===== config.mk =====
export PLATFORM = ihp-sg13g2
export DESIGN_NAME = riscv_fetch_stage
export DESIGN_NICKNAME = d
export VERILOG_FILES = /design/src/rtl/riscv_fetch_stage_pkg.sv /design/src/rtl/riscv_fetch_stage_skid_buffer.sv /design/src/rtl/riscv_fetch_stage.sv
export SDC_FILE = /design/constraint.sdc
export NUM_CORES = 1
export LEC_CHECK = 0
export BUFFER_PORTS_ARGS = -buffer_cell sg13g2_buf_2
export CORE_ASPECT_RATIO = 0.75
export CORE_MARGIN = 20
export CORE_UTILIZATION = 35
export DETAILED_ROUTE_END_ITERATION = 6
export PLACE_DENSITY = 0.63
export SLEW_MARGIN = 10
export SYNTH_ARGS = -nofsm -noshare
export SYNTH_HDL_FRONTEND = slang
export SYNTH_HIERARCHICAL = 1
export SYNTH_SLANG_ARGS = --single-unit

===== constraint.sdc =====
create_clock -name clk_i -period 2.3 [get_ports clk_i]
set_input_delay 0.69 -clock clk_i [delete_from_list [all_inputs] [get_ports clk_i]]
set_output_delay 0.69 -clock clk_i [all_outputs]
set_load 0.02 [all_outputs]

===== src/rtl/riscv_fetch_stage_pkg.sv =====
// Shared definitions for the instruction-fetch front end.
package riscv_fetch_stage_pkg;

  localparam int XLEN = 32;
  localparam logic [1:0] PRIV_MACHINE = 2'b11;

  typedef struct packed {
    logic [XLEN-1:0] pc;
    logic [31:0]     instr;
    logic            fault_fetch;
    logic            fault_page;
  } fetch_resp_t;

endpackage


===== src/rtl/riscv_fetch_stage_skid_buffer.sv =====
// One-entry holding register for a fetch response that decode could not take.
module riscv_fetch_stage_skid_buffer
  import riscv_fetch_stage_pkg::*;
(
  input  logic        clk_i,
  input  logic        rst_i,
  input  logic        load_i,
  input  logic        clear_i,
  input  fetch_resp_t data_i,
  output logic        valid_o,
  output fetch_resp_t data_o
);

  logic        valid_q;
  fetch_resp_t data_q;

  always_ff @(posedge clk_i or negedge rst_i) begin
    if (!rst_i) begin
      valid_q <= 1'b0;
    end else if (load_i) begin
      valid_q <= 1'b1;
    end else if (clear_i) begin
      valid_q <= 1'b0;
    end
  end

  // Payload is qualified by valid_q, so it carries no reset.
  always_ff @(posedge clk_i) begin
    if (load_i) begin
      data_q <= data_i;
    end
  end

  assign valid_o = valid_q;
  assign data_o  = data_q;

endmodule


===== src/rtl/riscv_fetch_stage.sv =====
// Fetch front end: word-aligned I-cache reads, one outstanding, stale-response drop, skid to decode.
module riscv_fetch_stage
  import riscv_fetch_stage_pkg::*;
#(
  parameter int SUPPORT_MMU = 1
) (
  input  logic            clk_i,
  input  logic            rst_i,
  input  logic            fetch_accept_i,
  input  logic            icache_accept_i,
  input  logic            icache_valid_i,
  input  logic            icache_error_i,
  input  logic [31:0]     icache_inst_i,
  input  logic            icache_page_fault_i,
  input  logic            fetch_invalidate_i,
  input  logic            branch_request_i,
  input  logic [XLEN-1:0] branch_pc_i,
  input  logic [1:0]      branch_priv_i,
  output logic            fetch_valid_o,
  output logic [XLEN-1:0] fetch_pc_o,
  output logic [31:0]     fetch_instr_o,
  output logic            fetch_fault_fetch_o,
  output logic            fetch_fault_page_o,
  output logic            icache_rd_o,
  output logic            icache_flush_o,
  output logic            icache_invalidate_o,
  output logic [XLEN-1:0] icache_pc_o,
  output logic [1:0]      icache_priv_o,
  output logic            squash_decode_o
);

  localparam logic MMU_EN = (SUPPORT_MMU != 0);

  logic            active_q;
  logic            branch_q;
  logic            outstanding_q;
  logic [XLEN-1:0] pc_f_q;
  logic [XLEN-1:0] branch_pc_q;
  logic [XLEN-1:0] pc_d_q;
  logic [1:0]      priv_f_q;
  logic [1:0]      branch_priv_q;

  logic            fetch_addr_sel;
  logic [XLEN-1:0] fetch_addr;
  logic            busy;
  logic            issue;
  logic            drop;
  logic            resp_live;
  logic            skid_valid_q;
  logic            skid_load;
  logic            skid_clear;
  fetch_resp_t     resp_now;
  fetch_resp_t     skid_q;
  fetch_resp_t     resp_out;

  assign fetch_addr_sel = branch_q;
  assign fetch_addr     = fetch_addr_sel ? branch_pc_q : pc_f_q;
  assign icache_pc_o    = {fetch_addr[XLEN-1:2], 2'b00};
  assign icache_priv_o  = MMU_EN ? (branch_q ? branch_priv_q : priv_f_q) : PRIV_MACHINE;

  assign busy        = outstanding_q & ~icache_valid_i;
  assign icache_rd_o = active_q & fetch_accept_i & ~busy & ~skid_valid_q & ~branch_request_i;
  assign issue       = icache_rd_o & icache_accept_i;

  // A pending or arriving redirect makes any returning response stale.
  assign drop      = branch_request_i | branch_q;
  assign resp_live = icache_valid_i & ~drop;

  assign resp_now = '{pc:          pc_d_q,
                      instr:       icache_inst_i,
                      fault_fetch: icache_error_i,
                      fault_page:  icache_page_fault_i & MMU_EN};

  assign skid_load  = resp_live & ~skid_valid_q & ~fetch_accept_i;
  assign skid_clear = fetch_accept_i | branch_request_i;

  riscv_fetch_stage_skid_buffer u_fetch_skid_buffer (
    .clk_i   (clk_i),
    .rst_i   (rst_i),
    .load_i  (skid_load),
    .clear_i (skid_clear),
    .data_i  (resp_now),
    .valid_o (skid_valid_q),
    .data_o  (skid_q)
  );

  assign resp_out      = skid_valid_q ? skid_q : resp_now;
  assign fetch_valid_o = skid_valid_q | resp_live;

  assign fetch_pc_o          = fetch_valid_o ? resp_out.pc : '0;
  assign fetch_instr_o       = fetch_valid_o ? resp_out.instr : '0;
  assign fetch_fault_fetch_o = fetch_valid_o & resp_out.fault_fetch;
  assign fetch_fault_page_o  = fetch_valid_o & resp_out.fault_page;

  assign icache_flush_o      = fetch_invalidate_i;
  assign icache_invalidate_o = 1'b0;
  assign squash_decode_o     = branch_request_i;

  always_ff @(posedge clk_i or negedge rst_i) begin
    if (!rst_i) begin
      active_q      <= 1'b0;
      branch_q      <= 1'b0;
      outstanding_q <= 1'b0;
      pc_f_q        <= '0;
      branch_pc_q   <= '0;
      pc_d_q        <= '0;
      priv_f_q      <= PRIV_MACHINE;
      branch_priv_q <= PRIV_MACHINE;
    end else begin
      if (issue) begin
        outstanding_q <= 1'b1;
        pc_d_q        <= icache_pc_o;
        pc_f_q        <= icache_pc_o + 32'd4;
        if (branch_q) begin
          branch_q <= 1'b0;
          priv_f_q <= branch_priv_q;
        end
      end else if (icache_valid_i) begin
        outstanding_q <= 1'b0;
      end
      // Issue is blocked during a request, so this never races the clear above.
      if (branch_request_i) begin
        active_q      <= 1'b1;
        branch_q      <= 1'b1;
        branch_pc_q   <= branch_pc_i;
        branch_priv_q <= branch_priv_i;
      end
    end
  end

endmodule


==> reports/metrics.yaml, run 1 <==
metal3_length_mm: 15.6
dr.pass1.iters: 4
post_route_cells_drive_above_1_share_pct: 25.8
final.min_clock_period_ps: 2190
die_y_um: 217
fin_worst_skew_ps: 7.82
cts_tree: "built"
worstRegToRegCells: 7
place_congestion: 0.561
fillCellCount: 2422
violations: "fanout limit"
utilization_pct: 44.8
drt-total-wl_mm: 29.8
p_seq_share_pct: 55.9
switching_share_pct: 18.1
cts_buffers: 49
clock_sinks: 164
start_kind: "primary input"
required_ps: 1610
fp.dieW_um: 276
crit_fanout: 8
fin_crit_sh_pct: 95.2
syn_area_per_cell_um2: 20.2
peakVddDrop_mv: 5.15
wl_per_cell_um: 28.0
rows: 46
drv_fanout: 1
setup_tns_ps: 0
clk_path_buf_depth: 3
finalSetupViolCount: 0
final_common_cell: "buf_2"
tightest_slew_ps: 387
path_clk_slew_ps: 30
critPathCaptureType: "output pin"
rsz0062_at_grt: "false"
nNetsFinal: 1137
layout_common_cells: "buf_2 (197), dfrbpq_1 (163), mux2_1 (132)"
syn_area_um2: 14600
holdPathStages: 2
final_hold_viol_count: 0
num_io_pins: 180
antenna_found_initial: 0
via_per_inst: 5.56
route.top_layer_used: "Metal4"
grt-ovfl-total: 0
io_buffer_count: 172
p_int_mw: 7.16
place_hpwl_mm: 23.5
vias: 5919
slew_violations: 0
grt_pass1_wl_mm: 45.3
path_class: "primary input to output pin"
detail-route-antenna-nets: 0
syn_inst: 725
outcome: "finished, violations left"
num_tap_cells: 0
ys_ff_latch: 164
cts-root-buf: "buf_8"
drt-initial-drc-count: 200
worstSkewPairLatency_ps: 370
start_util_pct: 35.7
wl_metal2_mm: 14.0
htreeDepth: 5
dr_wl_metal4_um: 190
pwr-share-comb_pct: 9.5
core-area_um2: 41000
dieArea_um2: 59900
switching_power_mw: 1.59
grt_max_degree: 17
power_mw: 8.75
drc: 0
power.density_nw_per_um2: 476
max_cap_violations: 0
arrival_ps: 1500
ys.warnings.count: 4
slew-limit-headroom_pct: 84.6
grt_use_total_pct: 6.51
yosysUniqueCellTypes: 31
clkPwrFrac_pct: 34.6
hold_class: "flip-flop to flip-flop"
first_global_vias: 6580
fmax_mhz: 457
diodes: 0
p_leak_nw: 1540
ys_seq_area_share_pct: 54.9
area_delta_synth_final_pct: 25.5
[final timing paths]
path / startpoint / to / slack, ps
max: icache_valid_i / fetch_instr_o[8] / 110
min: pc_f_q[31] / pc_f_q[31] / 280
max reg2reg: u_fetch_skid_buffer/valid_o / pc_f_q[16] / 480
min reg2reg: pc_f_q[31] / pc_f_q[31] / 280
max in group asynchronous: rst_i / pc_d_q[3] / 1210
min in group asynchronous: rst_i / branch_pc_q[2] / 530
[synthesized netlist by cell type, drive strengths merged]
cell type	count	area (um2)
dfrbpq	164	8030
mux2	139	2530
inv	77	419
a22oi	65	705
buf	61	804
nand2	58	421
o21ai	49	445
xnor2	20	290
nor4	11	163
a21oi	9	81.6
nand2b	9	87.1
nand3	9	81.6
nor2b	9	81.6
and2	8	72.6
nand4	8	87.1
nor3	8	94.3
a21o	6	76.2
nor2	5	36.3
xor2	4	58.1
or2	3	27.2
nand3b	1	12.7
tiehi	1	7.26
tielo	1	7.26
[worst max-delay path, stage by stage]
cell and delay [ps]:
buf_2 60, nand2b_1 80, nor3_2 100, buf_2 130, buf_8 90, buf_2 120
a22oi_1 80, inv_1 50, buf_2 100
[stage by stage]
stage	setup slack, ps	hold slack (ps)	cells	area (um2)
2_1_floorplan	215	260	794	15100
3_3_place_gp	-1.28	272	1011	16800
3_5_place_dp	-12.6	276	1011	16800
4_1_cts	17.5	283	1064	18300
5_1_grt	12.0	290	1064	18400
6_report	110	283	1064	18400
[state kept, by name, summed over array words and instances (netlist names)]
register,count
u_fetch_skid_buffer/data_o,66
branch_pc_q,30
pc_d_q,30
pc_f_q,30
branch_priv_q,2
priv_f_q,2
active_q,1
branch_q,1
outstanding_q,1
u_fetch_skid_buffer/valid_o,1
[per-layer routing]
| layer | track usage [%] | up-vias |
|---|---|---|
| Metal1 | - | 3221 |
| Metal2 | 13.5 | 2656 |
| Metal3 | 12.6 | 42 |
| Metal4 | 0 | 0 |
| Metal5 | 0 | - |
[cells by family (layout without fill, tap and decap cells)]
logic type | Yosys count | in the layout | share of synthesized area, %
compound gates | 129 | 129 | 8.94
xor+xnor | 24 | 24 | 2.38
buf+inv | 138 | 408 | 8.36
flops | 164 | 164 | 54.9
mux | 139 | 139 | 17.3
other cells | 2 | 71 | 0.0992
simple gates | 129 | 129 | 7.96
[final cells by class]
class                   instances  area [um2]  area share, %
flip-flops and latches        164        8040           43.8
multi-input cells             421        5370           29.2
repair buffers                278        2500           13.6
clock buffers                  49        1500           8.19
tie cells                      71         515           2.81
inverters                      77         419           2.28
clock inverters                 4        21.8          0.119
[power by group through the flow]
stage,combinational (mW),sequential [mW],clock (mW)
after floorplan,0.592,4.83,0
after global placement,0.823,4.91,0
after detailed placement,0.835,4.92,0
after CTS,0.843,4.89,3.06
after global routing,0.928,4.94,3.20
final,0.833,4.89,3.02
[what timing repair did]
action,4_1_cts,5_1_grt
setup buffers,0,0
pin swaps,0,0
hold buffers,0,0
cloned,0,0
resized for setup,2,6
endpoints found under the setup margin,14,25
Note: power is estimated with default switching activity, not from simulation.
==> run 2: changes to the inputs <==
--- a/config.mk
+++ b/config.mk
@@ -9,6 +9,7 @@
 export CORE_ASPECT_RATIO = 0.75
 export CORE_MARGIN = 20
 export CORE_UTILIZATION = 35
+export CTS_BUF_LIST = sg13g2_buf_2
 export DETAILED_ROUTE_END_ITERATION = 6
 export PLACE_DENSITY = 0.63
 export SLEW_MARGIN = 10
==> run 2 against run 1 <==
  * First-iteration DRC count up 9.0%
  * Flip-flop and latch count did not move
  * Largest power group unchanged
  * The flow still finishes with violations (fanout limit)
  * Combinational power up 1%
==> reports/metrics.yaml, run 2 (synthesis gave the netlist of run 1 again) <==
grt.metal2_usage_pct: 13.5  # +0.036 points
die_y_um: 217  # unchanged
grt.busiest_layer: "Metal2"
finalSetupViolCount: 0  # unchanged
nNetsFinal: 1138  # +0.088%
worstRegToRegCells: 9  # +2
clock_sinks: 164  # unchanged
fp.dieW_um: 276  # unchanged
num_tap_cells: 0  # unchanged
cts_buffers: 49  # unchanged
holdPathStages: 2  # unchanged
cpMaxStageDelayCell: "buf_1"
start_util_pct: 35.7  # unchanged
worstSkewPairLatency_ps: 440  # +70 ps
grt_max_degree: 17  # unchanged
arrival_ps: 1490  # about the same
slew_violations: 0  # unchanged
place_congestion: 0.561  # unchanged
drt-initial-drc-count: 218  # +9.0%
path_clk_slew_ps: 60  # +30 ps
crit_family: "buffers and inverters"
wl_per_cell_um: 28.1  # +0.33%
fin_worst_skew_ps: 25.0  # +17.2 ps
vias: 5949  # +0.51%
fin_crit_sh_pct: 94.8  # -0.46 points
antenna_found_initial: 0  # unchanged
worstPathCellList: "buf_2, nand2b_1, nor3_2, buf_1, buf_1, a22oi_1, inv_1, buf_2"
drv_fanout: 1  # unchanged
grt_use_total_pct: 6.49  # -0.017 points
finalWorstSetupSlack_ps: 120  # +10.5 ps
drc: 0  # unchanged
detail-route-antenna-nets: 0  # unchanged
largest_register_ff_count: 66  # unchanged
cts_tree: "built"
tightest_slew_ps: 389  # +1.36 ps
use_metal4_pct: 0.0357  # +0.036 points
max_cap_violations: 0  # unchanged
critPathCaptureType: "output pin"
via_per_inst: 5.59  # +0.41%
grt_pass1_wl_mm: 45.1  # -0.56%
core-area_um2: 41000  # unchanged
num_io_pins: 180  # unchanged
final_common_cell: "buf_2"
drt-total-wl_mm: 30.0  # +0.42%
place_hpwl_mm: 23.5  # unchanged
post_route_cells_drive_above_1_share_pct: 26.8  # +1.0 points
rsz0062_at_grt: "true"
clk_path_buf_depth: 3  # unchanged
required_ps: 1610  # about the same
p_leak_nw: 1560  # +1.7%
fmax_mhz: 459  # +0.48%
rows: 46  # unchanged
io_buffer_count: 172  # unchanged
outcome: "finished, violations left"
use_metal3_pct: 12.5  # -0.12 points
slowest_delay_ps: 180  # +50 ps
start_kind: "primary input"
hold_class: "flip-flop to flip-flop"
crit_cells: 8  # -1
violations: "fanout limit"
power_mw: 6.81  # -22%
layout_common_cells: "buf_2 (246), dfrbpq_1 (162), mux2_1 (132)"
utilization_pct: 42.6  # -2.2 points
dieArea_um2: 59900  # unchanged
final_hold_viol_count: 0  # unchanged
peakVddDrop_mv: 5.11  # -0.74%
power.density_nw_per_um2: 390  # -18%
cts-root-buf: "buf_2"
crit_fanout: 8  # unchanged
dp_worst_setup_slack_ps: -12.6  # unchanged
dr.pass1.iters: 4  # unchanged
worst-path-buf-inv: 5  # -1
path_class: "primary input to output pin"
diodes: 0  # unchanged
final.min_clock_period_ps: 2180  # -10.5 ps
grt-ovfl-total: 0  # unchanged
area_delta_synth_final_pct: 19.2
slew-limit-headroom_pct: 84.5  # about the same
htreeDepth: 5  # unchanged
hold_slack_ps: 292  # +8.37 ps
first_global_vias: 6580  # unchanged
==> run 2: per-stage QoR <==
step / std cells / area (um2) / setup TNS, ps
3_5_place_dp: 1011 / 16800 / -68.1
3_3_place_gp: 1011 / 16800 / -1.28
2_1_floorplan: 794 / 15100 / 0
5_1_grt: 1065 / 17400 / -123
6_report: 1065 / 17400 / 0
4_1_cts: 1065 / 17300 / 0
==> run 2: worst paths after layout <==
check                               start              to  slack (ps)
min in group asynchronous           rst_i  branch_pc_q[2]         450
max in group asynchronous           rst_i       pc_d_q[3]        1280
setup / recovery           icache_valid_i  fetch_pc_o[11]         120
hold / removal                priv_f_q[1]     priv_f_q[1]         290
hold reg to reg               priv_f_q[1]     priv_f_q[1]         290
setup reg to reg                 branch_q      pc_f_q[20]         500
==> run 2: worst min-delay path, stage by stage (launching register included) <==
cell	delay (ps)
dfrbpq_1	190
nand2_1	40
o21ai_1	40
==> run 2: final cells by class <==
class,instances,area (um2)
Clock buffer,49,445
Inverter,77,421
Clock inverter,4,21.8
Fill cell,2494,23500
Timing Repair Buffer,279,2620
Multi-Input combinational cell,421,5380
Tie cell,71,515
Sequential cell,164,8040
==> run 2: timing repair <==
action,CTS,global route
gates resized for setup,4,26
hold buffers,0,0
setup buffers,1,0
endpoints found under the setup margin,46,68
==> run 2: power by group <==
part           internal (mW)  total [mW]  switching, mW
logic                  0.452       0.843          0.391
registers               4.61        4.85          0.239
clock network          0.426        1.12          0.689
total                   5.49        6.81           1.32
==> run 2: layer usage <==
metal   routed length, um  share of wire [%]
Metal4                269               0.90
Metal2              14100                 47
Metal5                  9              0.030
Metal3              15600                 52
